File: src/rtl/logs_period_meter_pkg.sv
// Shared logs_* constants: period-meter state encoding and synchronizer depth.
package logs_period_meter_pkg;

  localparam logic [1:0] LOGS_ST_IDLE    = 2'd0;
  localparam logic [1:0] LOGS_ST_MEASURE = 2'd1;
  localparam logic [1:0] LOGS_ST_STALL   = 2'd2;

  localparam int LOGS_SYNC_STAGES = 2;

  typedef enum logic [1:0] {
    ST_IDLE    = LOGS_ST_IDLE,
    ST_MEASURE = LOGS_ST_MEASURE,
    ST_STALL   = LOGS_ST_STALL
  } pm_state_e;

endpackage

File: src/rtl/logs_sync2.sv
// Two-flop synchronizer for a single-bit level; flops clear on async active-high reset.
module logs_sync2
  import logs_period_meter_pkg::*;
(
  input  logic clk,
  input  logic reset,
  input  logic d_i,
  output logic q_o
);

  logic [LOGS_SYNC_STAGES-1:0] sync_q;

  always_ff @(posedge clk or posedge reset) begin
    if (reset) begin
      sync_q <= '0;
    end else begin
      sync_q <= {sync_q[LOGS_SYNC_STAGES-2:0], d_i};
    end
  end

  assign q_o = sync_q[LOGS_SYNC_STAGES-1];

endmodule

File: src/rtl/logs_period_meter.sv
// Measures clocks between successive pulse_in events; sticky timeout after 2^WIDTH-1 idle clocks.
// Build option: define LOGS_PERIOD_METER_SYNC_EN to pass pulse_in through logs_sync2 first.
module logs_period_meter
  import logs_period_meter_pkg::*;
#(
  parameter int WIDTH = 8
) (
  input  logic             clk,
  input  logic             reset,
  input  logic             pulse_in,
  output logic [WIDTH-1:0] period,
  output logic             period_valid,
  output logic             timeout,
  output logic [1:0]       dbg_state_o
);

  localparam logic [WIDTH-1:0] CNT_ONE = {{(WIDTH-1){1'b0}}, 1'b1};
  localparam logic [WIDTH-1:0] CNT_MAX = {WIDTH{1'b1}};

  logic event_w;

`ifdef LOGS_PERIOD_METER_SYNC_EN
  logs_sync2 u_sync (
    .clk   (clk),
    .reset (reset),
    .d_i   (pulse_in),
    .q_o   (event_w)
  );
`else
  assign event_w = pulse_in;
`endif

  pm_state_e        state_q, state_d;
  logic [WIDTH-1:0] cnt_q, cnt_d;
  logic [WIDTH-1:0] period_q, period_d;
  logic             valid_q, valid_d;
  logic             timeout_q, timeout_d;

  always_ff @(posedge clk or posedge reset) begin
    if (reset) begin
      state_q   <= ST_IDLE;
      cnt_q     <= '0;
      period_q  <= '0;
      valid_q   <= 1'b0;
      timeout_q <= 1'b0;
    end else begin
      state_q   <= state_d;
      cnt_q     <= cnt_d;
      period_q  <= period_d;
      valid_q   <= valid_d;
      timeout_q <= timeout_d;
    end
  end

  // An event seen while cnt_q is saturated still measures: it wins over the timeout.
  always_comb begin
    state_d   = state_q;
    cnt_d     = cnt_q;
    period_d  = period_q;
    valid_d   = 1'b0;
    timeout_d = timeout_q;
    case (state_q)
      ST_IDLE: begin
        if (event_w) begin
          cnt_d   = CNT_ONE;
          state_d = ST_MEASURE;
        end
      end
      ST_MEASURE: begin
        if (event_w) begin
          period_d = cnt_q;
          valid_d  = 1'b1;
          cnt_d    = CNT_ONE;
        end else if (cnt_q == CNT_MAX) begin
          timeout_d = 1'b1;
          state_d   = ST_STALL;
        end else begin
          cnt_d = cnt_q + CNT_ONE;
        end
      end
      ST_STALL: begin
        if (event_w) begin
          timeout_d = 1'b0;
          cnt_d     = CNT_ONE;
          state_d   = ST_MEASURE;
        end
      end
      default: begin
        state_d = ST_IDLE;
      end
    endcase
  end

  // period_valid is a one-clock strobe with no ready: a consumer must take period on that clock.
  assign period       = period_q;
  assign period_valid = valid_q;
  assign timeout      = timeout_q;
  assign dbg_state_o  = state_q;

endmodule

File: config.mk
export PLATFORM = ihp-sg13g2
export DESIGN_NAME = logs_period_meter
export DESIGN_NICKNAME = d
export VERILOG_FILES = /design/src/rtl/logs_period_meter_pkg.sv /design/src/rtl/logs_sync2.sv /design/src/rtl/logs_period_meter.sv
export SDC_FILE = /design/constraint.sdc
export NUM_CORES = 1
export LEC_CHECK = 0
export BUFFER_PORTS_ARGS = -buffer_cell sg13g2_buf_2
export CAP_MARGIN = 10
export CORE_AREA = 20 20 83 86
export DETAILED_ROUTE_END_ITERATION = 8
export DIE_AREA = 0 0 103 106
export PLACE_DENSITY = 0.75
export SYNTH_ARGS = -nofsm -noshare
export SYNTH_HDL_FRONTEND = slang
export SYNTH_SLANG_ARGS = --single-unit
File: constraint.sdc
create_clock -name clk -period 1.2 [get_ports clk]
set_clock_uncertainty 0.2 [all_clocks]
set_input_delay 0.24 -clock clk [delete_from_list [all_inputs] [get_ports clk]]
set_output_delay 0.24 -clock clk [all_outputs]
set_load 0.02 [all_outputs]
==> flow_summary.ini, run 1 <==
[critical_path]
worst-r2r-cell-count = 4
setup.worst_path.end = cnt_q[4]$_DFFE_PP0P_
r2r-start = cnt_q[3]$_DFFE_PP0P_
required_ps = 1070
startpoint_type = flop
crit_path_end_kind = flop
cp_max_fo = 7
arrival_ps = 960
r2r-end = cnt_q[4]$_DFFE_PP0P_
r2r_slack_ps = 110
startpoint = cnt_q[3]$_DFFE_PP0P_
path_class = reg2reg

[timing]
setup_viol = 0
whs_ps = 44.3
min_period_ps = 1090
rsz0062_at_grt = false
worstMarginPinSlew_ps = 241
slew_violations = 0
fin_ws_ps = 111
max_slew_margin = 0.904
timing.final.crit_share = 0.908
max_freq_mhz = 918
hold_violations = 0
tns_ps = 0
drv_fanout = 0

[cells_and_area]
n_antenna_cell = 0
drive_above_1_share = 0.200
ff_latch_area_sq_um = 982
multi_input_area_sq_um = 709
synthToLayoutAreaGrowth_pct = 15.6
nNetsFinal = 135
fillers = 228

[drt]
first_pass_iters = 4
route.metal4.wl_um = 85
routed_wl_mm = 2.94
wl_per_cell_um = 22.6
metal3_length_mm = 1.42
drt_iter0_markers = 64
viasPerCell = 6.25
wl_metal2_mm = 1.44
via_count = 812
highest_layer = Metal4
antenna_left = 0
drc_errors = 0

[power]
p_leak_nw = 116
p_clk_frac = 0.175
p_int_mw = 1.04
combPwrFrac = 0.072
p_per_area_nw_per_um2 = 609
max-vdd-ir-drop_v = 0.00267
p_switching_uw = 191
power.share.sequential = 0.753
swShare = 0.155
p_total_mw = 1.23

[yosys]
synth.ff_latch_count = 20
syn_inst = 98
synth.lib_cells_used.distinct = 19
syn-num-nets = 101
yosysSeqAreaShare = 0.559
avgSynthCellArea_sq_um = 17.9
synth_warnings = 1
syn_area_sq_um = 1750

[run_status]
status = finished clean

[floorplanning]
tap_cells = 0
initial_core_util = 0.464
dieArea_sq_um = 10900
core_area_sq_um = 3770
die_height_um = 106
pin_count = 15
die_w_um = 103
row_count = 16

[grt]
grt.total_usage = 0.0401
antenna_found_initial = 0
grt_pass1_vias = 831
grt_start_max_net_pins = 9
overflow = 0
grt_pass1_wl_mm = 4.69

[clocking]
clockBufferDepth = 2
root_buffer = buf_2
clkTransAtPathRegs_ps = 60
cts_tree = done
cts-buffers-inserted = 5
clkSinkCount = 20
postCtsHoldBufs = 0
ctsHtreeMaxLevel = 2
insertion_delay_ps = 190

[hold_path]
min_path_type = in2reg

[placed_design]
numPortBuffers = 14
post-place-ws_ps = 76.4
hpwl_mm = 2.29
place.gp.congestion = 0.504

[flow_run]
drv_cap = 0
-- worst min-delay path by stage --
stage | startpoint | endpoint | depth (start not counted)
after CTS | pulse_in | dbg_state_o[1]$_DFFE_PP0P_ | 2
after global placement | timeout$_DFFE_PP0P_ | timeout$_DFFE_PP0P_ | 2
after global routing | pulse_in | dbg_state_o[1]$_DFFE_PP0P_ | 2
after floorplan | cnt_q[7]$_DFFE_PP0P_ | cnt_q[7]$_DFFE_PP0P_ | 2
final | pulse_in | dbg_state_o[1]$_DFFE_PP0P_ | 2
after detailed placement | timeout$_DFFE_PP0P_ | timeout$_DFFE_PP0P_ | 2
-- state kept, by name (all words and copies together), names as in the netlist --
| name | count |
|---|---|
| dbg_state_o | 2 |
| cnt_q | 8 |
| period_valid | 1 |
| period | 8 |
| timeout | 1 |
-- power groups by stage --
stage | Sequential, mW | Combinational, mW | Clock, mW
after floorplan | 0.954 | 0.0460 | 0
after global placement | 0.944 | 0.0875 | 0
after detailed placement | 0.945 | 0.0887 | 0
after CTS | 0.930 | 0.0892 | 0.224
after global routing | 0.931 | 0.0969 | 0.251
final | 0.930 | 0.0889 | 0.216
-- Yosys cell counts --
master | count | area share
nor4_1 | 3 | 0.019
inv_1 | 4 | 0.012
dfrbpq_1 | 20 | 0.56
nand3_1 | 5 | 0.026
nand2b_1 | 3 | 0.016
nand4_1 | 1 | 0.0062
mux2_1 | 8 | 0.083
buf_4 | 1 | 0.0083
nor3_2 | 1 | 0.0093
nor2_1 | 5 | 0.021
nor2b_1 | 7 | 0.036
buf_2 | 3 | 0.016
o21ai_1 | 16 | 0.083
nand3b_1 | 1 | 0.0072
a22oi_1 | 3 | 0.019
nand2_1 | 13 | 0.054
nor3_1 | 1 | 0.0052
mux2_2 | 1 | 0.011
a21oi_1 | 2 | 0.010
-- cells in the final DEF, fill, tap and decap left out, types with 2 or more instances in the layout --
cell type,netlist,layout
mux2_1,8,8
nor2_1,5,5
nand3_1,5,5
nor2b_1,7,7
o21ai_1,16,16
buf_2,3,21
inv_1,4,4
a22oi_1,3,3
dfrbpq_1,20,19
nor4_1,3,3
buf_1,0,13
nand2b_1,3,3
a21oi_1,2,2
buf_4,1,2
nand2_1,13,13
-- critical path, cell delays in order (launching register included) --
cell      delay [ps]
dfrbpq_2         240
nand3_1          120
o21ai_1          240
o21ai_1          120
o21ai_1           50
-- cell type report --
cell class              count  area share
flip-flops and latches     20       0.484
multi-input cells          70       0.350
repair buffers             31       0.132
clock buffers               5      0.0224
inverters                   4      0.0107
-- per-stage QoR --
stage | util | instance area [sq um] | cells
floorplan | - | 1750 | 98
global placement | 0.521 | 1970 | 124
detailed placement | 0.521 | 1970 | 124
CTS | 0.533 | 2010 | 129
global route | 0.537 | 2030 | 130
finish | 0.537 | 2030 | 130
-- routing by layer --
metal | global-route usage | up-vias
Metal5 | 0 | -
Metal4 | 0 | 0
Metal3 | 0.0688 | 21
Metal2 | 0.0952 | 367
Metal1 | - | 424
-- logic make-up (layout without fill, tap and decap cells) --
family | after synthesis | after routing | share of synthesized area
mux | 9 | 9 | 0.0942
simple gates | 40 | 40 | 0.199
flops | 20 | 20 | 0.559
buf+inv | 8 | 40 | 0.0362
compound gates | 21 | 21 | 0.112
-- what timing repair did --
action                                  4_1_cts  5_1_grt
resized for setup                             0        1
endpoints found under the setup margin        0        9
setup buffers                                 0        1
No activity file was read; power rests on OpenSTA's default activity.
==> run 2, diff against run 1 <==
--- a/config.mk
+++ b/config.mk
@@ -10,7 +10,7 @@
 export CORE_AREA = 20 20 83 86
 export DETAILED_ROUTE_END_ITERATION = 8
 export DIE_AREA = 0 0 103 106
-export PLACE_DENSITY = 0.75
+export PLACE_DENSITY = 0.67
 export SYNTH_ARGS = -nofsm -noshare
 export SYNTH_HDL_FRONTEND = slang
 export SYNTH_SLANG_ARGS = --single-unit
==> constraint.sdc (replaced) <==
create_clock -name clk -period 1.02 [get_ports clk]
set_clock_uncertainty 0.2 [all_clocks]
set_input_delay 0.051 -clock clk [delete_from_list [all_inputs] [get_ports clk]]
set_output_delay 0.051 -clock clk [all_outputs]
set_load 0.02 [all_outputs]
==> flow_summary.ini, run 2 (synthesis gave the netlist of run 1 again) <==
[critical_path]
crit_path_end_kind = flop
required_ps = 900
path_class = reg2reg
startpoint_type = flop
critPathMaxStageDelay_ps = 210
r2r-start = cnt_q[0]$_DFFE_PP0P_
r2r_slack_ps = -110
r2r-end = cnt_q[4]$_DFFE_PP0P_
crit_chain = buf_1, nand4_1, nor4_2, a21oi_1, o21ai_1
cpMaxStageDelayCell = dfrbpq_2
cp_max_fo = 4
cp_top_family = simple AND/OR/NAND/NOR gates
worst-r2r-cell-count = 5
arrival_ps = 1010
path_buf_inv = 1

[power]
p_total_mw = 1.53
max-vdd-ir-drop_v = 0.00596
p_per_area_nw_per_um2 = 668
p_leak_nw = 105

[drt]
routed_wl_mm = 3.43
viasPerCell = 5.76
drt_iter0_markers = 29
drc_errors = 0
antenna_left = 0
via_count = 898
first_pass_iters = 4
wl_per_cell_um = 22.0

[floorplanning]
initial_core_util = 0.464
die_w_um = 103
dieArea_sq_um = 10900
core_area_sq_um = 3770
pin_count = 15
die_height_um = 106
tap_cells = 0
row_count = 16

[timing]
rsz0062_at_grt = true
setup_viol = 11
max_freq_mhz = 882
timing.final.crit_share = 1.11
max_slew_margin = 0.895
hold_violations = 0
whs_ps = 48.9
min_period_ps = 1130
drv_fanout = 0
worstMarginPinSlew_ps = 264
slew_violations = 0
fin_ws_ps = -114

[cells_and_area]
n_antenna_cell = 0
nNetsFinal = 158
synthToLayoutAreaGrowth_pct = 30.5
fillers = 202
layout_commonest_cell = buf_1
drive_above_1_share = 0.244
mostFrequentLayoutCells = buf_1 (33), buf_2 (23), o21ai_1 (16)
multi_input_area_sq_um = 731
ff_latch_area_sq_um = 991

[clocking]
insertion_delay_ps = 210
clockBufferDepth = 2
clkSinkCount = 20
cts-buffers-inserted = 5
clkTransAtPathRegs_ps = 70
cts_tree = done
root_buffer = buf_2
ctsHtreeMaxLevel = 2

[grt]
grt_pass1_vias = 864
overflow = 0
grt.total_usage = 0.0467
grt_pass1_wl_mm = 5.31
grt_start_max_net_pins = 9
antenna_found_initial = 0

[hold_path]
min_path_type = in2async

[run_status]
failed_checks = setup timing
status = finished with violations

[placed_design]
post-place-ws_ps = -75.0
hpwl_mm = 2.51
numPortBuffers = 14
place.gp.congestion = 0.475

[flow_run]
drv_cap = 0
==> run 2: final cells by class <==
type / instances / area share
multi-input cells: 70 / 0.320
inverters: 4 / 0.0103
flip-flops and latches: 20 / 0.433
clock buffers: 8 / 0.0293
repair buffers: 54 / 0.208
==> run 2: worst max path at each step <==
stage                              start                    to  slack, ps  cells after the start
finish              cnt_q[0]$_DFFE_PP0P_  cnt_q[4]$_DFFE_PP0P_       -110                      5
global route        cnt_q[0]$_DFFE_PP0P_  cnt_q[4]$_DFFE_PP0P_       -160                      5
CTS                 cnt_q[0]$_DFFE_PP0P_  cnt_q[4]$_DFFE_PP0P_        -60                      5
detailed placement  cnt_q[2]$_DFFE_PP0P_  cnt_q[4]$_DFFE_PP0P_        -70                      5
global placement    cnt_q[5]$_DFFE_PP0P_  cnt_q[5]$_DFFE_PP0P_        -20                      4
floorplan           cnt_q[4]$_DFFE_PP0P_  cnt_q[4]$_DFFE_PP0P_          4                      4
==> run 2: through the flow <==
step / utilization / TNS (ps) / instances / area (sq um)
after floorplan: - / 0 / 98 / 1760
after global placement: 0.549 / -48.3 / 137 / 2070
after detailed placement: 0.549 / -194 / 137 / 2070
after CTS: 0.586 / -371 / 150 / 2210
after global routing: 0.606 / -1040 / 156 / 2290
final: 0.606 / -561 / 156 / 2290
==> run 2: per-layer routing <==
metal / GRT usage / up-vias / wire (um)
Metal3: 0.0698 / 27 / 1510
Metal5: 0 / - / 0
Metal4: 0 / 0 / 130
Metal1: - / 472 / -
Metal2: 0.126 / 399 / 1790
==> run 2: power breakdown <==
| part | switching (mW) | internal [mW] |
|---|---|---|
| Combinational | 0.0649 | 0.0619 |
| Clock | 0.177 | 0.130 |
| Sequential | 0.00984 | 1.08 |
==> run 2: tightest hold or removal path, stage by stage <==
cell,delay (ps)
buf_2,60
inv_1,40
buf_1,160
==> run 2: repair_timing <==
item / CTS / global route
resized for setup: 2 / 5
setup buffers: 2 / 5
endpoints found under the setup margin: 8 / 17
pin swaps: 3 / 6
hold buffers: 3 / 1
hold endpoints to repair: 5 / 1
==> run 3, diff against run 2 <==
--- a/config.mk
+++ b/config.mk
@@ -10,7 +10,7 @@
 export CORE_AREA = 20 20 83 86
 export DETAILED_ROUTE_END_ITERATION = 8
 export DIE_AREA = 0 0 103 106
-export PLACE_DENSITY = 0.67
+export PLACE_DENSITY_LB_ADDON = 0.3
 export SYNTH_ARGS = -nofsm -noshare
 export SYNTH_HDL_FRONTEND = slang
 export SYNTH_SLANG_ARGS = --single-unit
==> flow_summary.ini, run 3 (synthesis gave the netlist of run 1 again) <==
[run_status]
status = finished with violations
failed_checks = setup timing

[timing]
max_freq_mhz = 896
hold_violations = 0
timing.final.crit_share = 1.09
whs_ps = 15.7
setup_viol = 11
max_slew_margin = 0.920
min_period_ps = 1120
slew_violations = 0
fin_ws_ps = -96.4
worstMarginPinSlew_ps = 200
drv_fanout = 0
rsz0062_at_grt = true

[floorplanning]
tap_cells = 0
die_w_um = 103
dieArea_sq_um = 10900
core_area_sq_um = 3770
row_count = 16
die_height_um = 106
initial_core_util = 0.464
pin_count = 15

[critical_path]
crit_path_end_kind = flop
cp_max_fo = 4
worst-r2r-cell-count = 5
startpoint_type = flop
startpoint = cnt_q[5]$_DFFE_PP0P_
r2r-start = cnt_q[5]$_DFFE_PP0P_
arrival_ps = 1000
required_ps = 910
path_class = reg2reg

[power]
max-vdd-ir-drop_v = 0.00380
p_total_mw = 1.53
p_per_area_nw_per_um2 = 659
p_leak_nw = 104

[hold_path]
min_path_type = in2async

[clocking]
clkTransAtPathRegs_ps = 70
clockBufferDepth = 2
cts_tree = done
insertion_delay_ps = 200
cts-buffers-inserted = 5
clkSinkCount = 20
root_buffer = buf_2
ctsHtreeMaxLevel = 2

[cells_and_area]
synthToLayoutAreaGrowth_pct = 32.8
n_antenna_cell = 0
drive_above_1_share = 0.289
multi_input_area_sq_um = 735
fillers = 200
ff_latch_area_sq_um = 987
mostFrequentLayoutCells = buf_2 (26), buf_1 (22), o21ai_1 (16), dfrbpq_1 (16), nand2_1 (11)
layout_commonest_cell = buf_2
nNetsFinal = 154

[grt]
grt_pass1_wl_mm = 5.46
grt_start_max_net_pins = 9
overflow = 0
grt.total_usage = 0.0468
grt_pass1_vias = 895
antenna_found_initial = 0

[drt]
viasPerCell = 5.76
routed_wl_mm = 3.38
antenna_left = 0
metal3_length_mm = 1.46
first_pass_iters = 4
drc_errors = 0
via_count = 875
route.metal4.wl_um = 121
drt_iter0_markers = 65
wl_metal2_mm = 1.80
wl_per_cell_um = 22.3

[placed_design]
place.gp.congestion = 0.472
numPortBuffers = 14
hpwl_mm = 2.48

[flow_run]
drv_cap = 0
run 3: layout make-up:
class,count,area share
Clock buffer,8,0.0288
Inverter,4,0.0101
Multi-Input combinational cell,70,0.316
Sequential cell,20,0.424
Timing Repair Buffer,50,0.221
run 3: timing repair:
item | in CTS | in global routing
pin swaps | 1 | 6
endpoints found under the hold margin | 6 | 0
setup endpoints to repair | 16 | 19
setup buffers | 3 | 0
resized for setup | 5 | 5
hold buffers | 4 | 0
run 3: worst paths after layout:
| kind | slack, ps | end |
|---|---|---|
| max | -100 | dbg_state_o[0]$_DFFE_PP0P_ |
| min | 20 | period[7]$_DFFE_PP0P_ |
| max in group asynchronous | 480 | cnt_q[2]$_DFFE_PP0P_ |
| max reg2reg | -100 | dbg_state_o[0]$_DFFE_PP0P_ |
| min reg2reg | 120 | period[3]$_DFFE_PP0P_ |
| min in group clk | 90 | cnt_q[0]$_DFFE_PP0P_ |
run 3: power breakdown:
part | internal [mW] | switching, mW
Sequential | 1.08 | 0.0103
Clock | 0.130 | 0.169
Combinational | 0.0733 | 0.0671
run 3: stage by stage:
| stage | TNS [ps] | utilization | cells | cell area [sq um] | worst slack [ps] |
|---|---|---|---|---|---|
| floorplan | 0 | - | 98 | 1760 | 4.14 |
| global placement | -61.5 | 0.563 | 137 | 2120 | -16.4 |
| detailed placement | -116 | 0.563 | 137 | 2120 | -21.3 |
| CTS | -320 | 0.612 | 152 | 2310 | -38.4 |
| global route | -1380 | 0.617 | 152 | 2330 | -135 |
| finish | -644 | 0.617 | 152 | 2330 | -96.4 |
run 3: routing by layer:
| metal | share of wire | global-route usage | vias up |
|---|---|---|---|
| Metal1 | - | - | 464 |
| Metal5 | 0 | 0 | - |
| Metal3 | 0.43 | 0.0695 | 21 |
| Metal4 | 0.036 | 0 | 0 |
| Metal2 | 0.53 | 0.126 | 390 |
run 3: critical path: stages, from the launching register on:
cell and delay, ps:
dfrbpq_1 200, nand3_1 130, buf_2 140, nor3_2 160
buf_1 120, o21ai_1 60
